==> src/rtl/regbank_write_sched.sv <==
// Round-robin write-port scheduler for the register bank plus INIT zeroing.
// Optional R0_PROTECT_EN: register 0 is never enabled (hard-wired zero).
module regbank_write_sched #(
  parameter int NREQ = 4,
  parameter int NREG = 32,
  parameter int AW   = 5,
  parameter int DW   = 32
) (
  input  logic               clk,
  input  logic               clr,
  input  logic [NREQ-1:0]    req,
  input  logic [NREQ*AW-1:0] addr,
  input  logic [NREQ*DW-1:0] wdata,
  output logic [NREQ-1:0]    gnt,
  input  logic               hold,
  input  logic               init,
  output logic [NREG-1:0]    reg_en,
  output logic [DW-1:0]      reg_d,
  output logic               busy,
  output logic               init_done
);

  localparam int PW = (NREQ > 1) ? $clog2(NREQ) : 1;

`ifdef R0_PROTECT_EN
  localparam logic [NREG-1:0] EN_MASK = ~{{(NREG-1){1'b0}}, 1'b1};
`else
  localparam logic [NREG-1:0] EN_MASK = '1;
`endif

  typedef enum logic {
    IDLE,
    INIT
  } state_t;

  state_t          state_q;
  logic [PW-1:0]   rr_q;
  logic [AW-1:0]   cnt_q;
  logic [NREG-1:0] en_q;
  logic [DW-1:0]   d_q;
  logic            busy_q;
  logic            done_q;

  logic            gvld;
  logic [PW-1:0]   gidx;
  logic [PW-1:0]   rr_nxt;
  logic [AW-1:0]   sel_addr;
  logic [DW-1:0]   sel_data;

  // Out-of-range addresses decode to no enable (write dropped).
  function automatic logic [NREG-1:0] onehot(input logic [AW-1:0] a);
    logic [NREG-1:0] v;
    v = '0;
    if (int'(a) < NREG) v[a] = 1'b1;
    return v;
  endfunction

  // Round-robin pick starting at rr_q; idle, unstalled, out of reset only.
  always_comb begin
    int idx;
    idx  = 0;
    gvld = 1'b0;
    gidx = '0;
    gnt  = '0;
    if (clr && state_q == IDLE && !hold && !init) begin
      for (int k = 0; k < NREQ; k++) begin
        idx = (int'(rr_q) + k) % NREQ;
        if (!gvld && req[idx]) begin
          gvld = 1'b1;
          gidx = PW'(idx);
        end
      end
      if (gvld) gnt[gidx] = 1'b1;
    end
  end

  // Selected requester's address/data and the pointer that follows it.
  always_comb begin
    sel_addr = addr[int'(gidx)*AW +: AW];
    sel_data = wdata[int'(gidx)*DW +: DW];
    rr_nxt   = PW'((int'(gidx) + 1) % NREQ);
  end

  // Control FSM with registered bank-side outputs.
  always_ff @(posedge clk or negedge clr) begin
    if (!clr) begin
      state_q <= IDLE;
      rr_q    <= '0;
      cnt_q   <= '0;
      en_q    <= '0;
      d_q     <= '0;
      busy_q  <= 1'b0;
      done_q  <= 1'b0;
    end else begin
      done_q <= 1'b0;
      unique case (state_q)
        IDLE: begin
          if (init) begin
            state_q <= INIT;
            busy_q  <= 1'b1;
            cnt_q   <= '0;
            en_q    <= '0;
          end else if (gvld) begin
            en_q <= onehot(sel_addr) & EN_MASK;
            d_q  <= sel_data;
            rr_q <= rr_nxt;
          end else begin
            en_q <= '0;
          end
        end
        INIT: begin
          if (hold) begin
            en_q <= '0;
          end else begin
            en_q  <= onehot(cnt_q) & EN_MASK;
            d_q   <= '0;
            cnt_q <= cnt_q + 1'b1;
            if (cnt_q == AW'(NREG - 1)) begin
              state_q <= IDLE;
              busy_q  <= 1'b0;
              done_q  <= 1'b1;
            end
          end
        end
        default: state_q <= IDLE;
      endcase
    end
  end

  assign reg_en    = en_q;
  assign reg_d     = d_q;
  assign busy      = busy_q;
  assign init_done = done_q;

endmodule
==> config.mk <==
export PLATFORM = asap7
export DESIGN_NAME = regbank_write_sched
export DESIGN_NICKNAME = d
export VERILOG_FILES = /design/src/rtl/regbank_write_sched.sv
export SDC_FILE = /design/constraint.sdc
export NUM_CORES = 1
export LEC_CHECK = 0
export BUFFER_PORTS_ARGS = -buffer_cell BUFx2_ASAP7_75t_R
export CAP_MARGIN = 20
export CORE_UTILIZATION = 23
export CORNER = TC
export DETAILED_ROUTE_END_ITERATION = 8
export SLEW_MARGIN = 20
export SYNTH_ARGS = -nofsm -noshare
export SYNTH_HDL_FRONTEND = slang
export SYNTH_SLANG_ARGS = --single-unit
==> constraint.sdc <==
# times in ps, capacitances in fF
create_clock -name clk -period 430 [get_ports clk]
set_input_delay 86 -clock clk [delete_from_list [all_inputs] [get_ports clk]]
set_output_delay 86 -clock clk [all_outputs]
set_load 2 [all_outputs]
* Word-level counts from Yosys, hierarchy flattened *
Cells that the tools add are included.

word-level totals
  input port bits = 156
  output and inout bits = 70
  register bits = 74

cells by class
  shifts and indexed selects = 2
  multiply operators = 1
  order comparisons = 10
  muxes and demuxes = 56
  bitwise logic cells = 5
  reduce and logical (&&, ||, !) cells = 21
  $add $sub $neg = 5
  eq/ne operators = 6

operators by type and width
  kind                                                  number
  two-way mux 32 bit                                    6
  case mux 32 bit (2 select lines)                      2
  variable part select 128 x 8 -> 32 bit                1
  two-way mux 1 bit                                     28
  variable part select 20 x 6 -> 5 bit                  1
  < comparator 3 x 4 -> 1 bit (second input constant)   3
  < comparator 5 x 6 -> 1 bit (second input constant)   2
  two-way mux 2 bit                                     6
  demux 1 bit (select 5 bit)                            2
  >= comparator 5 x 1 -> 1 bit (second input constant)  2
  two-way mux 5 bit                                     2
  case mux 5 bit (2 select lines)                       1
  logical AND 1 bit                                     9
  AND reduction 3 bit                                   3
  binary-select mux 1 bit (select 2 bit)                4
  two-way mux 4 bit                                     2
  != test 2 bit (second input constant)                 4
  < comparator 2 x 3 -> 1 bit (second input constant)   2
  OR reduction 2 bit                                    3
  adder 5 x 1 -> 5 bit (second input constant)          1
  == test 5 bit (second input constant)                 1
  logical NOT 1 bit                                     5
  multiplier 2 x 3 -> 5 bit (second input constant)     1
  adder 2 x 1 -> 2 bit (second input constant)          2
  other kinds (8)                                       13

* Logic depth before layout (Yosys ltp) *
Gate-level depths: netlist of run 1.

  depth after elaboration = 27
  mapped depth = 9
  depth with buffers taken out = 7

* Least setup slack after synthesis of run 1 *
OpenSTA, ideal clock, no wires.

  kind = input-to-output
  from = in req[0]
  to = out gnt[0]
  stages on the path = 8
  arrival = 277.8 ps
  setup slack = 66.2 ps
  buffers on the path = 3
  data required time = 344.0 ps
  cells stage by stage = BUFx3 > INVx1 > OA211x2 > OA21x2 > BUFx3 > BUFx2 > OR3x1 > INVx1

between the ends
  longest elaborated chain between the ends = 22
  elaborated cells on any way between the ends = 37
  those cells by class = order compare (2); mux (28); reduce/logical (7)

RTL lines
  item                                                                                                      line  text
  from (decl)                                                                                               11    input logic [NREQ-1:0] req,
  binary-select mux 1 bit (select 2 bit)                                                                    68    if (!gvld && req[idx]) begin
  two-way mux 1 bit (not written as such)                                                                   68
  two-way mux 1 bit                                                                                         68
  two-way mux 1 bit                                                                                         65    if (clr && state_q == IDLE && !hold && !init) begin
  logical NOT 1 bit                                                                                         68
  logical AND 1 bit                                                                                         68
  two-way mux 1 bit                                                                                         68
  two-way mux 1 bit                                                                                         65
  (+6 left out)                                                                                             --
  two-way mux 2 bit                                                                                         68
  two-way mux 2 bit                                                                                         65
  < comparator 2 x 3 -> 1 bit (not written as such) / >= comparator 2 x 1 -> 1 bit (equally long branches)  73    if (gvld) gnt[gidx] = 1'b1;
  logical AND 1 bit (not written as such)                                                                   73
  two-way mux 1 bit (not written as such)                                                                   73
  demux 1 bit (select 2 bit)                                                                                73
  two-way mux 4 bit *                                                                                       73
  two-way mux 4 bit *                                                                                       65
  to (decl)                                                                                                 14    output logic [NREQ-1:0] gnt,

Mark *: on every way between the ends. The rest lies on a longest branch, timed or not. The select of a mux whose other input is x is not followed.

* Worst setup path after layout of run 1 *
  from = reg rr_q[0]
  to = out gnt[3]

between the ends
  longest elaborated chain between the ends = 22
  elaborated cells on any way between the ends = 40
  those cells by class = add/sub (3); order compare (2); mux (28); reduce/logical (7)

RTL lines
  item                                                                           line  text
  from (decl)                                                                    37    logic [PW-1:0] rr_q;
  from (signal assigned)                                                         106   rr_q <= rr_nxt;
  parallel branches: the longest is 20 deep, another holds adder 2 x 1 -> 2 bit  --
  two-way mux 4 bit *                                                            73
  two-way mux 4 bit *                                                            65

Every way passes the cells marked *. The select of a mux whose other input is x is not followed.

==> out/results.ini, run 1 <==
[run_status]
status=finished clean

[yosys]
ys_seq_elements=74
async_flop_share_pct=100
synth.distinct_cells=34
synth-seq-area-share_pct=40.4
yosys_warnings=1
yosys.area.top_type_share_pct=40.4
netlist_area_um2=69.5
avgSynthCellArea_um2=0.132
syn_inst=526
ys.flop_type=DFFASRHQNx1
yosysTopAreaCell=DFFASRHQNx1
netlist_top_cells_area=DFFASRHQNx1 (40%), AND2x2 (14%), AO221x1 (9.0%), AO32x1 (8.7%), INVx1 (5.2%)

[drt]
routed_wl_um=2270
first_pass_iters=4
drc_errors=0
vias=6402
drt-wirelength-per-cell_um=2.38
ant_nets=0
drt_iter0_drc=231
viasPerCell=6.72

[worst_setup_path]
path_class=reg -> out
worstPathRequired_ps=344
start_kind=flip-flop
worstSetupEndpointType=primary output
crit_arrival_ps=328
cp_max_fo=18

[pwr]
leakagePower_nw=69.6
fin_total_pwr_uw=498
ir_drop_mv=1.64
power.density_nw_per_um2=5320

[die]
dieArea_um2=376
initial_utilization_pct=23.2
core_area_um2=300
ioPinCount=226
fp.dieH_um=19.4
fp-row-count=64
die_w_um=19.4

[timing]
finalClockSkew_ps=5.46
whs_ps=46.3
hold_violations=0
worstMarginPinSlew_ps=140
rsz0062_at_grt=false
drv_slew=0
timing.final.crit_share_pct=96.4
fmaxAchievable_ghz=2.41
setup_tns_ps=0
fin_crit_ps=414
slew_headroom_pct=56.4
setup_viol=0
finalWorstSetupSlack_ps=15.6

[final_layout]
layout_commonest_cell=BUFx2
antenna_cells=0
syn2layout_area_growth_pct=34.8
num-nets-final=975
drive_above_1_share_pct=48.2
fin_cells=952
layout_common_cells=BUFx2 (225), AND2x2 (112), INVx1 (83)
postLayoutCellArea_um2=93.7
nFillCells=1521
postLayoutCoreUtil_pct=31.3

[run]
maxCapViolations=0

[placed_design]
port-buffer-count=225
dp_worst_setup_slack_ps=34.6
place_congestion=0.559
placed_area_um2=91.3
dp_cells=929
hpwl_um=1740

[clock_tree]
cts.clk_slew.worst_paths_ps=29
cts-root-buf=BUFx4
cts_tree=done
h-tree-depth=3
cts_sinks=74
cts_buffers=9
clk_latency_ps=66
clockBufferDepth=2

[grt]
grt_pass1_vias=6074
grtUsageTotal_pct=7.32
grt_overflow_total=0
grt_max_degree=75
grt_pass1_wl_um=3330

[worst_hold_path]
hold_path.class=in -> reg

[state kept, by name, summed over array words and instances (netlist names)]
name / count
cnt_q: 5
busy: 1
reg_d: 32
state_q: 1
rr_q: 2
reg_en: 32
init_done: 1
[final timing paths]
kind | cells past startpoint | slack (ps) | startpoint | end
max | 6 | 16 | rr_q[0] | gnt[3]
min | 3 | 46 | init | state_q
max reg2reg | 7 | 63 | state_q | reg_en[12]
min reg2reg | 1 | 58 | busy | busy
max in group asynchronous | 2 | 328 | clr | reg_d[1]
min in group asynchronous | 2 | 55 | clr | state_q
[cells by family (layout without fill, tap and decap cells)]
| family | after synthesis | after routing | synth area share [%] |
|---|---|---|---|
| AO/OA/AOI/OAI | 133 | 133 | 24.6 |
| XOR/XNOR | 1 | 1 | 0.231 |
| buffers and inverters | 123 | 348 | 9.70 |
| flip-flops | 74 | 74 | 40.4 |
| other | 1 | 74 | 0.0630 |
| AND/OR/NAND/NOR | 194 | 194 | 25.1 |
[layout make-up]
| type | instances | area, um^2 | share of cell area [%] |
|---|---|---|---|
| Tap cell | 128 | 3.73 | 3.98 |
| Clock inverter | 7 | 0.758 | 0.809 |
| Clock buffer | 9 | 0.919 | 0.981 |
| Sequential cell | 74 | 28.1 | 29.9 |
| Tie cell | 74 | 3.24 | 3.46 |
| Multi-Input combinational cell | 328 | 34.6 | 37.0 |
| Inverter | 84 | 3.69 | 3.94 |
| Timing Repair Buffer | 248 | 18.6 | 19.9 |
[cell usage after synthesis, types with 2 or more instances]
cell type,n
AO221x1,43
OR3x1,36
AND3x2,2
AO22x2,2
AO21x1,9
AO32x2,2
OA211x2,4
BUFx6f,2
BUFx3,4
OA21x2,3
AO32x1,52
INVx1,83
OR4x1,2
AOI21x1,3
OAI21x1,4
OR2x2,3
DFFASRHQNx1,74
NAND2x1,9
AND2x2,112
AOI221x1,3
NOR2x1,6
AO22x1,6
BUFx2,33
AND3x1,19
[power breakdown]
group / total, mW / internal [mW] / switching [mW]
registers: 0.164 / 0.144 / 0.0202
clock network: 0.140 / 0.0486 / 0.0910
logic: 0.194 / 0.0942 / 0.0999
[timing repair]
action / 4_1_cts / 5_1_grt
pin swaps: 0 / 1
hold buffers: 0 / 0
setup buffers: 1 / 6
resized for setup: 0 / 2
endpoints found under the setup margin: 2 / 1
[critical path, stage by stage (launching register included)]
cell and delay, ps:
DFFASRHQNx1 83, AO21x1 35, NAND2x1 14, OA21x2 40, BUFx4f 36, AND3x1 29, BUFx2 22
[layer usage]
layer	global-route usage, %	up-vias	wire length [um]	part of all wire [%]
M4	4.33	137	323	14
M1	-	2383	-	-
M6	0	0	0	0
M5	3.51	0	172	7.6
M2	14.7	3375	761	34
M3	13.7	507	1010	45
M7	0	-	0	0
No activity file was read; power rests on OpenSTA's default activity.
==> run 2, diff against run 1 <==
==> constraint.sdc (replaced) <==
# times in ps, capacitances in fF
create_clock -name clk -period 430 [get_ports clk]
set_input_delay 64.5 -clock clk [delete_from_list [all_inputs] [get_ports clk]]
set_output_delay 64.5 -clock clk [all_outputs]
set_load 2 [all_outputs]
==> run 2 against run 1 <==
  * First-iteration DRC count down 6.5%
  * Maximum frequency is 0.80% higher
  * Combinational power fell by 3%
  * Largest power group unchanged
  * Via count shrank 2.3%
  * Critical path type unchanged
  * Final cell count is 0.84% lower
==> out/results.ini, run 2 (same netlist as run 1, synthesis figures left out) <==
[drt]
m4_length_um=277  ; -14%
viasPerCell=6.63  ; -1.5%
ant_nets=0  ; unchanged
routed_wl_um=2260  ; -0.40%
wl_m2_um=809  ; +6.3%
drt_iter0_drc=216  ; -6.5%
vias=6256  ; -2.3%
drt-wirelength-per-cell_um=2.39  ; +0.45%
dr.max_layer_used=M5
first_pass_iters=4  ; unchanged
wl_m3_um=998  ; -1.2%
drc_errors=0  ; unchanged

[placed_design]
hpwl_um=1730  ; -0.35%
dp_worst_setup_slack_ps=50.3  ; +15.6 ps
place_congestion=0.564  ; +0.75%
dp_cells=927  ; -0.22%
port-buffer-count=225  ; unchanged

[run_status]
status=finished clean

[timing]
setup_viol=0  ; unchanged
worstMarginPinSlew_ps=142  ; +2.61 ps
fin_crit_ps=411  ; -3.28 ps
whs_ps=28.8  ; -17.5 ps
finalClockSkew_ps=4.63  ; -0.832 ps
fmaxAchievable_ghz=2.43  ; +0.80%
setup_tns_ps=0  ; unchanged
timing.final.crit_share_pct=95.6  ; -0.76 points
drv_slew=0  ; unchanged
rsz0062_at_grt=false
finalWorstSetupSlack_ps=18.8  ; +3.28 ps
slew_headroom_pct=55.6  ; -0.82 points
hold_violations=0  ; unchanged

[worst_hold_path]
hold_path.class=in -> reg

[pwr]
leakagePower_nw=68.2  ; -2.0%
ir_drop_mv=1.34  ; -19%
power.density_nw_per_um2=5260  ; -1.1%

[grt]
grt_overflow_total=0  ; unchanged
grt_max_degree=75  ; unchanged
grtUsageTotal_pct=7.30  ; -0.020 points
grt_pass1_vias=5994  ; -1.3%
grt_pass1_wl_um=3320  ; -0.27%

[clock_tree]
cts_tree=done
clk_latency_ps=66  ; about the same
cts_hold_buf=0  ; unchanged
h-tree-depth=3  ; unchanged
cts_buffers=9  ; unchanged
cts-root-buf=BUFx4
cts.clk_slew.worst_paths_ps=28  ; -2 ps
clockBufferDepth=2  ; unchanged
cts_sinks=74  ; unchanged

[worst_setup_path]
path_class=reg -> out
worstSetupEndpointType=primary output
worstPathRequired_ps=366  ; +22 ps
crit_arrival_ps=347  ; +18 ps
cp_max_fo=38  ; +20
start_kind=flip-flop

[die]
initial_utilization_pct=23.2  ; unchanged
die_w_um=19.4  ; unchanged
fp-row-count=64  ; unchanged
ioPinCount=226  ; unchanged
core_area_um2=300  ; unchanged
fp.dieH_um=19.4  ; unchanged
dieArea_um2=376  ; unchanged

[final_layout]
drive_above_1_share_pct=47.8  ; -0.39 points
fin_cells=944  ; -0.84%
syn2layout_area_growth_pct=34.3
layout_commonest_cell=BUFx2
layout_common_cells=BUFx2 (225), AND2x2 (112), INVx1 (83)
num-nets-final=967  ; -0.82%
postLayoutCoreUtil_pct=31.2  ; -0.12 points
antenna_cells=0  ; unchanged
nFillCells=1473  ; -3.2%

[run]
maxCapViolations=0  ; unchanged

## run 2: where the power goes
part / leakage, nW / switching [mW] / internal, mW / total [mW]
clock network: 2.01 / 0.0892 / 0.0486 / 0.138
registers: 10.8 / 0.0202 / 0.144 / 0.164
logic: 55.4 / 0.0992 / 0.0893 / 0.189
## run 2: through the flow
stage | total power, mW | area [um^2]
after floorplan | 0.302 | 72.7
after global placement | 0.356 | 91.1
after detailed placement | 0.357 | 91.1
after CTS | 0.495 | 93.2
after global routing | 0.513 | 93.3
final | 0.491 | 93.3
## run 2: worst paths after layout
path                         start    endpoint  slack [ps]  cells after the start
max                        state_q      gnt[0]          19                      7
min                           init     state_q          29                      3
max reg2reg                rr_q[0]  reg_en[28]          62                      7
min reg2reg                   busy        busy          56                      1
max in group asynchronous      clr     rr_q[1]         350                      2
min in group asynchronous      clr    cnt_q[2]          34                      2
## run 2: final cells by class
type                    count  area (um^2)  area share (%)
clock inverters             7         1.17            1.25
repair buffers            240         17.8            19.1
flip-flops and latches     74         28.1            30.1
well taps                 128         3.73            4.00
tie cells                  74         3.24            3.47
inverters                  84         3.69            3.95
multi-input cells         328         34.7            37.2
clock buffers               9        0.919           0.984
## run 2: critical path, stage by stage (launching register included)
cell and delay (ps):
DFFASRHQNx1 67, BUFx3 30, AND4x1 47, BUFx6f 40, NAND2x2 25, OR3x1 33
INVx1 12, BUFx2 23
## run 2: repair_timing
| item | CTS | global route |
|---|---|---|
| hold endpoints to repair | 0 | 0 |
| setup buffers | 0 | 1 |
| gates resized for setup | 0 | 1 |
| setup endpoints to repair | 0 | 1 |
## run 2: layer usage
metal | vias to the layer above | global-route usage [%]
M1 | 2367 | -
M7 | - | 0
M4 | 136 | 3.83
M5 | 0 | 3.72
M3 | 478 | 13.3
M6 | 0 | 0
M2 | 3275 | 15.3
==> run 3, diff against run 2 <==
--- a/config.mk
+++ b/config.mk
@@ -9,7 +9,9 @@
 export CAP_MARGIN = 20
 export CORE_UTILIZATION = 23
 export CORNER = TC
+export CTS_CLUSTER_SIZE = 20
 export DETAILED_ROUTE_END_ITERATION = 8
+export GPL_TIMING_DRIVEN = 0
 export SLEW_MARGIN = 20
 export SYNTH_ARGS = -nofsm -noshare
 export SYNTH_HDL_FRONTEND = slang
==> run 3 against run 2 <==
  * Sequential power fell by 4%
  * Via count rose by 1.6%
  * Maximum frequency fell by 0.47%
  * Power rose by 0.96%
  * Critical path depth did not move
  * Critical endpoint is now gnt[2]
==> out/results.ini, run 3 (same netlist as run 1, synthesis figures left out) <==
[timing]
drv_slew=0  ; unchanged
timing.final.crit_share_pct=96.1  ; +0.45 points
fin_crit_ps=413  ; +1.93 ps
finalWorstSetupSlack_ps=16.9  ; -1.93 ps
setup_viol=0  ; unchanged
hold_violations=0  ; unchanged
finalClockSkew_ps=5.92  ; +1.29 ps
slew_headroom_pct=76.4  ; +21 points
fmaxAchievable_ghz=2.42  ; -0.47%
worstMarginPinSlew_ps=75.4  ; -66.7 ps
rsz0062_at_grt=false

[grt]
grt_overflow_total=0  ; unchanged
grtUsageTotal_pct=7.24  ; -0.061 points
grt_pass1_wl_um=3290  ; -0.72%
grt_pass1_vias=6103  ; +1.8%
grt_max_degree=37  ; -51%

[clock_tree]
h-tree-depth=3  ; unchanged
cts.clk_slew.worst_paths_ps=28  ; about the same
cts_tree=done
cts-root-buf=BUFx4
cts_sinks=74  ; unchanged
clk_latency_ps=67  ; about the same
cts_buffers=9  ; unchanged
clockBufferDepth=2  ; unchanged

[drt]
first_pass_iters=4  ; unchanged
viasPerCell=6.56  ; -1.0%
routed_wl_um=2230  ; -1.3%
m4_length_um=293  ; +5.8%
wl_m2_um=803  ; -0.74%
wl_m3_um=971  ; -2.7%
vias=6355  ; +1.6%
ant_nets=0  ; unchanged
drt-wirelength-per-cell_um=2.30  ; -3.9%
drc_errors=0  ; unchanged
drt_iter0_drc=232  ; +7.4%

[pwr]
leakagePower_nw=71.5  ; +4.9%
power.density_nw_per_um2=5200  ; -1.1%
ir_drop_mv=1.45  ; +8.6%

[final_layout]
drive_above_1_share_pct=49.2  ; +1.4 points
nFillCells=1480  ; +0.48%
layout_commonest_cell=BUFx2
multi_input_area_um2=34.6  ; -0.17%
antenna_cells=0  ; unchanged
seqCellArea_um2=28.1  ; unchanged
layout_common_cells=BUFx2 (254), AND2x2 (112), INVx1 (83)
num-nets-final=992  ; +2.6%
fin_cells=969  ; +2.6%
syn2layout_area_growth_pct=37.1

[worst_setup_path]
cp_top_family=buffers and inverters
cp_common_cell=BUFx2
crit_arrival_ps=349  ; +2 ps
worstPathRequired_ps=366  ; about the same
critPathMaxStageDelay_ps=58  ; -8 ps
start_kind=flip-flop
path_buf_inv=4  ; unchanged
cp_max_fo=10  ; -74%
path_cells=BUFx2, AO221x1, AO21x1, BUFx3, BUFx2, AND2x2, BUFx2
path_class=reg -> out
worstSetupEndpointType=primary output
cp_slowest_cell=DFFASRHQNx1

[placed_design]
hpwl_um=1770  ; +2.5%
dp_cells=953  ; +2.8%
dp_worst_setup_slack_ps=-16.8  ; -67.1 ps
place_congestion=0.567  ; +0.57%
port-buffer-count=224  ; -0.44%

[die]
ioPinCount=226  ; unchanged
initial_utilization_pct=23.2  ; unchanged
core_area_um2=300  ; unchanged
fp-row-count=64  ; unchanged
dieArea_um2=376  ; unchanged
fp.dieH_um=19.4  ; unchanged
die_w_um=19.4  ; unchanged

[run_status]
status=finished clean

[run]
maxCapViolations=0  ; unchanged

[worst_hold_path]
hold_path.class=in -> async

## run 3: cell types whose count changed in the layout (fill, tap and decap cells not counted), sizes merged
cell | previous run | this run
INV | 89 | 90
BUF | 249 | 274
CKINVDC | 2 | 1
## run 3: routing by layer
metal,part of all wire [%],up-vias,global-route usage (%)
M7,0,-,0
M6,0,0,0
M5,7.2,0,3.34
M4,13,137,4.19
M3,44,468,13.5
M2,36,3333,14.8
M1,-,2417,-
## run 3: final timing paths
check                      cells past startpoint    start  slack [ps]         end
setup / recovery                               7  rr_q[0]          17      gnt[2]
hold / removal                                 2      clr          11    reg_d[6]
setup reg to reg                               9  rr_q[0]          62   reg_en[3]
hold reg to reg                                1     busy          57        busy
max in group asynchronous                      2      clr         387  reg_en[17]
min in group clk                               3     init          21     state_q
## run 3: repair_timing
item / in CTS / in global routing
setup endpoints to repair: 3 / 1
hold buffers: 1 / 0
gates resized for setup: 0 / 1
endpoints found under the hold margin: 12 / 0
cloned: 0 / 0
setup buffers: 1 / 0
## run 3: per-stage QoR
stage | power (mW) | cell area [um^2] | util [%] | hold slack, ps | setup TNS (ps)
after floorplan | 0.302 | 72.7 | - | 43.3 | 0
after global placement | 0.360 | 92.7 | 31.0 | 57.6 | -6391
after detailed placement | 0.363 | 93.4 | 31.2 | 58.1 | -65.0
after CTS | 0.501 | 95.3 | 31.8 | 10.2 | 0
after global routing | 0.518 | 95.3 | 31.8 | 8.72 | 0
final | 0.496 | 95.3 | 31.8 | 11.3 | 0
## run 3: final cells by class
class / count / share of cell area (%)
buffer: 37 / 3.06
clock buffer: 9 / 0.964
timing repair buffer: 228 / 18.0
tap: 128 / 3.92
clock inverter: 7 / 0.995
multi-input combinational: 328 / 36.4
tie: 74 / 3.40
inverter: 84 / 3.87
sequential: 74 / 29.4
## run 3: worst register-to-register path: cells and delay by family, from the launching register on
family | cells | stage delay [ps]
AOI/OAI and AO/OA | 5 | 162
buffers and inverters | 2 | 70
DFF | 1 | 58
and+or+nand+nor | 2 | 60
## run 3: power by group
group | internal, mW | leakage, nW | switching (mW)
combinational | 0.0945 | 58.7 | 0.106
sequential | 0.144 | 10.8 | 0.0132
clock | 0.0482 | 2.01 | 0.0899
total | 0.287 | 71.5 | 0.209
